**src/rtl/hazard_ctrl_pkg.sv**
```systemverilog
// hazard_ctrl_pkg -- shared definitions for the pipeline hazard controller.
//   REG_ADDR_W  : register-file address width
//   ZERO_REG    : hard-wired zero register (never a real dependency)
//   haz_state_e : controller state encoding
//   src_hit()   : one ID source operand matching the EX destination
package hazard_ctrl_pkg;

    localparam int REG_ADDR_W = 4;
    localparam logic [REG_ADDR_W-1:0] ZERO_REG = 4'h0;

    typedef enum logic [1:0] {
        RUN       = 2'd0,
        FLUSH     = 2'd1,
        MEM_WAIT  = 2'd2,
        SEND_WAIT = 2'd3
    } haz_state_e;

    // True when a source operand is actually read and names the EX destination.
    function automatic logic src_hit(input logic [REG_ADDR_W-1:0] src_addr,
                                     input logic                  src_used,
                                     input logic [REG_ADDR_W-1:0] dst_addr);
        return src_used & (src_addr == dst_addr);
    endfunction

endpackage

```
**src/rtl/hazard_ctrl_cmp.sv**
```systemverilog
// haz_cmp -- load-use comparator.
//   Inputs : ID source addresses/used flags, EX destination, EX write enable and load flag.
//   Output : load_use_o, high when the ID instruction reads the register being loaded in EX.
module haz_cmp
    import hazard_ctrl_pkg::*;
(
    input  logic [REG_ADDR_W-1:0] id_p0_addr_i,
    input  logic [REG_ADDR_W-1:0] id_p1_addr_i,
    input  logic                  id_p0_used_i,
    input  logic                  id_p1_used_i,
    input  logic [REG_ADDR_W-1:0] ex_dst_addr_i,
    input  logic                  ex_we_i,
    input  logic                  ex_mem_re_i,
    output logic                  load_use_o
);

    // Writes to the zero register carry no data, so they never create a hazard.
    assign load_use_o = ex_mem_re_i & ex_we_i & (ex_dst_addr_i != ZERO_REG) &
                        (src_hit(id_p0_addr_i, id_p0_used_i, ex_dst_addr_i) |
                         src_hit(id_p1_addr_i, id_p1_used_i, ex_dst_addr_i));

endmodule

```
**src/rtl/hazard_ctrl.sv**
```systemverilog
// hazard_ctrl -- pipeline hazard / stall / flush controller.
//   Inputs : clk, rst_n (async, active low), ID source operands, EX destination/write/load,
//            mispredict, mem_busy, spart_full, ex_send.
//   Outputs: pc_hold, if_id_stall, id_ex_stall, id_ex_flush, ex_mem_stall, ex_kill
//            (combinational from state + inputs, forced low while rst_n=0),
//            stall_cycles (saturating count of pc_hold cycles).
//   Build option: define HAZ_STALL_CNT_EN to include the stall-cycle counter; otherwise
//            stall_cycles is tied to zero.
//   Priority (highest first): mem_busy, send-block, mispredict, load-use.
module hazard_ctrl
    import hazard_ctrl_pkg::*;
(
    input  logic                  clk,
    input  logic                  rst_n,
    input  logic [REG_ADDR_W-1:0] id_p0_addr,
    input  logic [REG_ADDR_W-1:0] id_p1_addr,
    input  logic                  id_p0_used,
    input  logic                  id_p1_used,
    input  logic [REG_ADDR_W-1:0] ex_dst_addr,
    input  logic                  ex_we,
    input  logic                  ex_mem_re,
    input  logic                  mispredict,
    input  logic                  mem_busy,
    input  logic                  spart_full,
    input  logic                  ex_send,
    output logic                  pc_hold,
    output logic                  if_id_stall,
    output logic                  id_ex_stall,
    output logic                  id_ex_flush,
    output logic                  ex_mem_stall,
    output logic                  ex_kill,
    output logic [15:0]           stall_cycles
);

    haz_state_e state_q, state_d;
    logic       pend_flush_q, pend_flush_d;
    logic       load_use_s;
    logic       send_blk_s;
    logic       pc_hold_s, if_id_stall_s, id_ex_stall_s, id_ex_flush_s, ex_mem_stall_s, ex_kill_s;

    haz_cmp u_cmp (
        .id_p0_addr_i  (id_p0_addr),
        .id_p1_addr_i  (id_p1_addr),
        .id_p0_used_i  (id_p0_used),
        .id_p1_used_i  (id_p1_used),
        .ex_dst_addr_i (ex_dst_addr),
        .ex_we_i       (ex_we),
        .ex_mem_re_i   (ex_mem_re),
        .load_use_o    (load_use_s)
    );

    // The send stays in EX while blocked, so spart_full alone keeps SEND_WAIT alive.
    assign send_blk_s = spart_full & (ex_send | (state_q == SEND_WAIT));

    // Next-state, pending-flush and control-output decode.
    always_comb begin
        state_d        = state_q;
        pend_flush_d   = pend_flush_q;
        pc_hold_s      = 1'b0;
        if_id_stall_s  = 1'b0;
        id_ex_stall_s  = 1'b0;
        id_ex_flush_s  = 1'b0;
        ex_mem_stall_s = 1'b0;
        ex_kill_s      = 1'b0;
        if (mem_busy) begin
            pc_hold_s      = 1'b1;
            if_id_stall_s  = 1'b1;
            id_ex_stall_s  = 1'b1;
            ex_mem_stall_s = 1'b1;
            state_d        = MEM_WAIT;
            // A flush interrupted in FLUSH is still owed once the stall ends.
            if (mispredict || (state_q == FLUSH)) begin
                pend_flush_d = 1'b1;
            end else begin
                pend_flush_d = pend_flush_q;
            end
        end else begin
            case (state_q)
                MEM_WAIT, SEND_WAIT: begin
                    if (send_blk_s && (state_q == SEND_WAIT)) begin
                        pc_hold_s     = 1'b1;
                        if_id_stall_s = 1'b1;
                        id_ex_stall_s = 1'b1;
                        ex_kill_s     = 1'b1;
                        if (mispredict) begin
                            pend_flush_d = 1'b1;
                        end else begin
                            pend_flush_d = pend_flush_q;
                        end
                    end else begin
                        // Release cycle: all stalls drop, owed flush runs next.
                        state_d      = pend_flush_q ? FLUSH : RUN;
                        pend_flush_d = 1'b0;
                    end
                end
                FLUSH, RUN: begin
                    if (send_blk_s) begin
                        pc_hold_s     = 1'b1;
                        if_id_stall_s = 1'b1;
                        id_ex_stall_s = 1'b1;
                        ex_kill_s     = 1'b1;
                        state_d       = SEND_WAIT;
                        if (mispredict || (state_q == FLUSH)) begin
                            pend_flush_d = 1'b1;
                        end else begin
                            pend_flush_d = pend_flush_q;
                        end
                    end else if (state_q == FLUSH) begin
                        // Second flush cycle; ID holds wrong-path code so load-use is ignored.
                        id_ex_flush_s = 1'b1;
                        state_d       = RUN;
                    end else if (mispredict) begin
                        id_ex_flush_s = 1'b1;
                        state_d       = FLUSH;
                    end else if (load_use_s) begin
                        pc_hold_s     = 1'b1;
                        if_id_stall_s = 1'b1;
                        id_ex_flush_s = 1'b1;
                    end else begin
                        state_d = RUN;
                    end
                end
                default: begin
                    state_d      = RUN;
                    pend_flush_d = 1'b0;
                end
            endcase
        end
    end

    // State and pending-flush registers.
    always_ff @(posedge clk or negedge rst_n) begin
        if (!rst_n) begin
            state_q      <= RUN;
            pend_flush_q <= 1'b0;
        end else begin
            state_q      <= state_d;
            pend_flush_q <= pend_flush_d;
        end
    end

    // Outputs are forced low while reset is asserted, whatever the inputs do.
    assign pc_hold      = rst_n & pc_hold_s;
    assign if_id_stall  = rst_n & if_id_stall_s;
    assign id_ex_stall  = rst_n & id_ex_stall_s;
    assign id_ex_flush  = rst_n & id_ex_flush_s;
    assign ex_mem_stall = rst_n & ex_mem_stall_s;
    assign ex_kill      = rst_n & ex_kill_s;

`ifdef HAZ_STALL_CNT_EN
    logic [15:0] stall_cnt_q, stall_cnt_d;

    // Saturating increment on every pc_hold cycle.
    always_comb begin
        if (pc_hold_s && (stall_cnt_q != 16'hFFFF)) begin
            stall_cnt_d = stall_cnt_q + 16'd1;
        end else begin
            stall_cnt_d = stall_cnt_q;
        end
    end

    // Stall-cycle counter register.
    always_ff @(posedge clk or negedge rst_n) begin
        if (!rst_n) begin
            stall_cnt_q <= 16'h0000;
        end else begin
            stall_cnt_q <= stall_cnt_d;
        end
    end

    assign stall_cycles = stall_cnt_q;
`else
    assign stall_cycles = 16'h0000;
`endif

endmodule

```
**config.mk**
```make
export PLATFORM = ihp-sg13g2
export DESIGN_NAME = hazard_ctrl
export DESIGN_NICKNAME = d
export VERILOG_FILES = /design/src/rtl/hazard_ctrl_pkg.sv /design/src/rtl/hazard_ctrl_cmp.sv /design/src/rtl/hazard_ctrl.sv
export SDC_FILE = /design/constraint.sdc
export NUM_CORES = 1
export LEC_CHECK = 0
export ABC_AREA = 0
export BUFFER_PORTS_ARGS = -buffer_cell sg13g2_buf_2
export CAP_MARGIN = 20
export CELL_PAD_IN_SITES_DETAIL_PLACEMENT = 1
export CELL_PAD_IN_SITES_GLOBAL_PLACEMENT = 1
export CORE_AREA = 18 18 81 84
export CTS_CLUSTER_DIAMETER = 80
export DETAILED_ROUTE_END_ITERATION = 7
export DIE_AREA = 0 0 99 102
export PLACE_DENSITY_LB_ADDON = 0.1
export SYNTH_ARGS = -nofsm -noshare
export SYNTH_HDL_FRONTEND = slang
export SYNTH_SLANG_ARGS = --single-unit
export TNS_END_PERCENT = 100
```
**constraint.sdc**
```tcl
create_clock -name clk -period 1 [get_ports clk]
set_clock_uncertainty 0.15 [all_clocks]
set_input_delay 0.1 -clock clk [delete_from_list [all_inputs] [get_ports clk]]
set_output_delay 0.1 -clock clk [all_outputs]
set_load 0.05 [all_outputs]
```
==> results.json, run 1 <==
{
  "status": "finished with violations",
  "violations": "negative setup slack",
  "layout_commonest_cell": "buf_2",
  "powerDensity_nw_per_um2": 409,
  "maxCapViolations": 0,
  "synth_seq_cells": 3,
  "stdcell_count": 107,
  "slew_headroom_pct": 93.6,
  "cts_buffer_depth": 2,
  "min_from": "mispredict",
  "tritoncts": "built",
  "worstRegToRegCells": 4,
  "end_kind": "output pin",
  "fmax_ghz": 0.868,
  "routed_wirelength_um": 2350,
  "regToRegSetupSlack_ps": 150,
  "cts_sinks": 3,
  "dpl_cell_area_um2": 1030,
  "gp_congestion": 0.545,
  "power_mw": 0.520,
  "syn2layout_area_growth_pct": 75.2,
  "rsz0062_at_grt": "true",
  "clkTransAtPathRegs_ps": 30,
  "cp.depth": 8,
  "dp_slack_ps": -191,
  "start_kind": "input port",
  "drt_iter0_drc": 15,
  "synthTopCellsByArea": "dfrbpq_1, buf_1, xnor2_1",
  "drc": 0,
  "yosysUniqueCellTypes": 19,
  "synth_warnings": 1,
  "tap_cells": 0,
  "grtUsageTotal_pct": 3.15,
  "fill_cells": 317,
  "fp.dieH_um": 102,
  "syn_inst": 65,
  "avgSynthCellArea_um2": 11.2,
  "r2r-start": "state_q[1]$_DFFE_PN0P_",
  "rows": 17,
  "worst_hold_path_type": "input port to flop",
  "ant_nets": 0,
  "hpwl_um": 2060,
  "dr.pass1.iters": 4,
  "cts_buffers": 3,
  "min_period_over_period_pct": 115,
  "worstSkewPairLatency_ps": 130,
  "fin_ws_ps": -153,
  "crit_end": "if_id_stall",
  "setup_viol": 4,
  "start_util_pct": 18.1,
  "peakVddDrop_mv": 1.44,
  "grt_pass1_vias": 501,
  "crit_arrival_ps": 900,
  "grt_pass1_wl_um": 3350,
  "grt_max_degree": 6,
  "die-area_um2": 10100,
  "critPathBufInv": 3,
  "avgRoutedWirePerCell_um": 22.0,
  "synth_seq_area_share_pct": 20.3,
  "crit_fanout": 4,
  "synth_area_um2": 726,
  "cts_root_buf": "buf_2",
  "crit_type": "input port to output pin",
  "drive_gt1_share_pct": 35.5,
  "p_leak_nw": 170,
  "finalCriticalPeriod_ps": 1150,
  "slew_viol_final": 0,
  "critical_path_required_ps": 750,
  "worst_pin_slew_ps": 162,
  "dp.cells": 98,
  "synth_top_area_cell": "dfrbpq_1",
  "fanout_violations": 0,
  "pin_count": 44,
  "holdPathStages": 3,
  "num_antenna_cells": 0,
  "htree_num_levels": 1,
  "num_vias": 432,
  "grt-ovfl-total": 0,
  "die_w_um": 99,
  "crit_chain": "buf_16, or4_1, nand3_1, nor3_2, buf_1, o21ai_1, nand2b_1, buf_8",
  "crit_family": "simple AND/OR/NAND/NOR gates",
  "cp_slowest_cell": "or4_1",
  "via_per_inst": 4.04,
  "r2r-end": "pend_flush_q$_DFFE_PN0P_",
  "startpoint": "ex_dst_addr[1]",
  "antenna_found_initial": 0,
  "stdcell_area_um2": 1270,
  "netlist.area_leader.share_pct": 20.3,
  "layout_common_cells": "buf_2, tielo, buf_1",
  "core_um2": 4010,
  "nNetsFinal": 130,
  "hold_viol_final": 0,
  "max_stage_delay_ps": 200,
  "port-buffer-count": 27
}
[worst register-to-register path, stage delays in order (launching register included)]
cell and delay (ps):
dfrbpq_2 190, buf_1 70, a21o_1 140, o21ai_1 100, a22oi_1 70
[report_power, final]
group	switching, mW	total (mW)	internal (mW)
clock	0.0377	0.0992	0.0614
combinational	0.141	0.238	0.0969
sequential	0.00542	0.183	0.178
total	0.184	0.520	0.336
[routing by layer]
metal / vias up / routed length (µm) / share of wire (%) / GRT usage [%]
Metal5: - / 0 / 0 / 0
Metal4: 0 / 0 / 0 / 0
Metal3: 0 / 971 / 41 / 4.87
Metal2: 161 / 1380 / 59 / 8.04
Metal1: 271 / - / - / -
[cell type report]
type | instances | area, µm² | area share, %
clock inverter | 1 | 5.44 | 0.428
multi-input combinational | 38 | 439 | 34.5
timing repair buffer | 40 | 501 | 39.4
inverter | 6 | 32.7 | 2.57
clock buffer | 3 | 27.2 | 2.14
tie | 16 | 116 | 9.13
sequential | 3 | 151 | 11.8
[timing repair]
action | 4_1_cts | 5_1_grt
hold buffers | 0 | 1
cloned | 0 | 0
setup buffers | 0 | 4
pin swaps | 4 | 5
endpoints found under the hold margin | 0 | 3
resized for setup | 11 | 6
setup endpoints to repair | 5 | 5
[worst min path at each step]
stage	end	slack [ps]
6_report	state_q[0]$_DFFE_PN0P_	40
2_1_floorplan	pend_flush_q$_DFFE_PN0P_	50
3_3_place_gp	state_q[0]$_DFFE_PN0P_	150
4_1_cts	state_q[0]$_DFFE_PN0P_	5
3_5_place_dp	state_q[0]$_DFFE_PN0P_	150
5_1_grt	state_q[0]$_DFFE_PN0P_	50
[synth_stat cells]
cell type	number
a21o_1	2
a21oi_1	4
a22oi_1	1
buf_1	17
dfrbpq_1	3
inv_1	6
mux2_1	1
nand2_1	3
nand2b_1	6
nand3_1	4
nor2_1	1
nor2b_1	1
nor3_1	3
nor4_1	1
nor4_2	2
o21ai_1	3
or4_1	1
tielo	1
xnor2_1	5
[registers in the layout, summed over array words and instances (netlist names)]
signal	flops
pend_flush_q	1
state_q	2
[cells by family after synthesis]
group,Yosys count,share of synthesized area (%)
AOI/OAI and AO/OA,10,13.7
xor gates and xnor gates,5,10.0
buffers and inverters,23,21.5
DFF,3,20.3
muxes,1,2.50
other,1,1.00
and+or+nand+nor,22,31.0
[metrics by stage]
step | utilization (%) | hold WS [ps] | TNS [ps]
2_1_floorplan | - | 47.0 | -731
3_3_place_gp | 25.7 | 145 | -508
3_5_place_dp | 25.7 | 145 | -522
4_1_cts | 29.6 | 4.69 | -602
5_1_grt | 31.7 | 49.1 | -782
6_report | 31.7 | 37.2 | -520
(Power assumes the default switching activity.)
==> run 2, diff against run 1 <==
- SYNTH_HIERARCHICAL: default -> 1
==> run 2 against run 1 <==
  * The flow still finishes with violations (negative setup slack)
  * Synthesized cell count grew 4.6%
  * First-iteration DRC count shrank 13%
  * Hold slack gained 4.4 ps
  * Sequential power grew 4%
  * Utilization grew 0.090 points
  * Die area is the same
  * Final cell count shrank 0.93%
==> results.json, run 2 <==
{
  "finalCriticalPeriod_ps": 1240,
  "rows": 17,
  "port-buffer-count": 27,
  "num_antenna_cells": 0,
  "status": "finished with violations",
  "p_leak_nw": 170,
  "start_kind": "input port",
  "crit_arrival_ps": 990,
  "powerDensity_nw_per_um2": 431,
  "slew_viol_final": 0,
  "clkTransAtPathRegs_ps": 30,
  "start_util_pct": 19.6,
  "tap_cells": 0,
  "drt_iter0_drc": 13,
  "p_comb_share_pct": 47.1,
  "grt_pass1_wl_um": 3740,
  "synth_top_area_cell": "dfrbpq_1",
  "die-area_um2": 10100,
  "crit_type": "input port to output pin",
  "regMostFlops": "state_q",
  "fanout_violations": 0,
  "ant_nets": 0,
  "dp_slack_ps": -290,
  "dp.cells": 101,
  "critical_path_required_ps": 750,
  "grt_max_degree": 8,
  "dr.pass1.iters": 4,
  "core_um2": 4010,
  "synth_ff_type": "dfrbpq_1",
  "cts_buffers": 3,
  "synth_seq_cells": 3,
  "peakVddDrop_mv": 0.750,
  "p_sw_share_pct": 36.5,
  "hpwl_um": 2130,
  "end_kind": "output pin",
  "layout_commonest_cell": "buf_2",
  "via_per_inst": 4.26,
  "stdcell_area_um2": 1280,
  "cts.hold.buffers_added": 0,
  "hold_viol_final": 0,
  "synthTopCellsByArea": "dfrbpq_1, buf_1, xor2_1",
  "p_switching_mw": 0.201,
  "slew_headroom_pct": 94.3,
  "avgSynthCellArea_um2": 11.6,
  "avgRoutedWirePerCell_um": 22.8,
  "fin_ws_ps": -239,
  "tritoncts": "built",
  "dpl_cell_area_um2": 1100,
  "htree_num_levels": 1,
  "routed_wirelength_um": 2420,
  "fmax_ghz": 0.807,
  "cts_root_buf": "buf_2",
  "layout_common_cells": "buf_2, tielo, buf_1",
  "pin_count": 44,
  "rsz0062_at_grt": "true",
  "worst_hold_path_type": "input port to flop",
  "setup_viol": 5,
  "p_int_mw": 0.349,
  "drive_gt1_share_pct": 40.6,
  "num_vias": 452,
  "cts_sinks": 3,
  "drc": 0,
  "yosysUniqueCellTypes": 27,
  "grt_pass1_vias": 577,
  "die_w_um": 99,
  "min_period_over_period_pct": 124,
  "p_clk_share_pct": 18.1,
  "crit_fanout": 3,
  "stdcell_count": 106,
  "maxCapViolations": 0,
  "worstSkewPairLatency_ps": 130,
  "yosysMostFrequentCell": "buf_1",
  "largest_reg_flops": 2,
  "grtUsageTotal_pct": 3.46,
  "power_frac_seq_pct": 34.8,
  "fp.dieH_um": 102,
  "syn_inst": 68,
  "antenna_found_initial": 0,
  "nNetsFinal": 129,
  "synth_seq_area_share_pct": 18.7,
  "synth_area_um2": 787,
  "worst_pin_slew_ps": 143,
  "violations": "negative setup slack",
  "cts_buffer_depth": 2,
  "gp_congestion": 0.555,
  "synth_warnings": 4,
  "grt-ovfl-total": 0,
  "netlist.area_leader.share_pct": 18.7,
  "syn2layout_area_growth_pct": 62.0,
  "power_mw": 0.550,
  "reg_top3": "state_q (2), pend_flush_q (1)",
  "synthTopCellsByCount": "buf_1, xor2_1, a21oi_1"
}
[run 2: routing by layer]
layer / up-vias / GRT usage, % / routed length, µm
Metal1: 274 / - / -
Metal2: 178 / 8.65 / 1360
Metal3: 0 / 5.50 / 1060
Metal4: 0 / 0 / 0
Metal5: - / 0 / 0
[run 2: kinds of logic (layout without fill, tap and decap cells)]
logic type                count (synthesis)  after routing  synth area share (%)
and+or+nand+nor                          27             27                  34.8
AOI/OAI and AO/OA                         9              9                  11.5
other                                     1             16                 0.922
DFF                                       3              3                  18.7
buffers and inverters                    19             42                  17.1
muxes                                     1              1                  2.30
xor gates and xnor gates                  8              8                  14.7
[run 2: area by class of cell]
| class | instances | area (µm²) |
|---|---|---|
| clock inverter | 1 | 5.44 |
| timing repair buffer | 36 | 435 |
| inverter | 2 | 10.9 |
| sequential | 3 | 151 |
| multi-input combinational | 45 | 530 |
| fill | 316 | 2730 |
| tie | 16 | 116 |
| clock buffer | 3 | 27.2 |
[run 2: worst paths after layout]
kind | from | endpoint | slack (ps) | cells past startpoint
worst min register to register | pend_flush_q$_DFFE_PN0P_ | pend_flush_q$_DFFE_PN0P_ | 240 | 2
worst min-delay path | spart_full | state_q[1]$_DFFE_PN0P_ | 40 | 3
min in group asynchronous | rst_n | state_q[1]$_DFFE_PN0P_ | 130 | 2
worst max-delay path | ex_dst_addr[3] | pc_hold | -240 | 9
max in group asynchronous | rst_n | pend_flush_q$_DFFE_PN0P_ | 550 | 2
worst max register to register | state_q[1]$_DFFE_PN0P_ | state_q[0]$_DFFE_PN0P_ | 110 | 5
[run 2: per-stage QoR]
step / hold slack [ps] / utilization, % / setup TNS [ps]
6_report: 41.6 / 31.8 / -755
5_1_grt: 39.5 / 31.8 / -1150
4_1_cts: 40.0 / 32.1 / -939
3_5_place_dp: 178 / 27.5 / -1050
3_3_place_gp: 188 / 27.5 / -1060
2_1_floorplan: 47.0 / - / -542
[run 2: power by group through the flow]
stage	logic, mW	clock network (mW)	registers (mW)
3_5_place_dp	0.230	0	0.191
6_report	0.259	0.0995	0.191
3_3_place_gp	0.230	0	0.191
2_1_floorplan	0.173	0	0.192
5_1_grt	0.279	0.116	0.195
4_1_cts	0.259	0.102	0.192
[run 2: repair_timing]
item,4_1_cts,5_1_grt
gates resized for setup,16,1
pin swaps,10,4
endpoints found under the setup margin,6,6
setup buffers,4,2
[run 2: worst max-delay path: stages]
cell     delay, ps
buf_16          60
xor2_1         100
nor3_2         110
nand3_1        110
a21oi_2         80
nor2b_2        120
a21oi_2         70
a21oi_2        110
buf_8          120
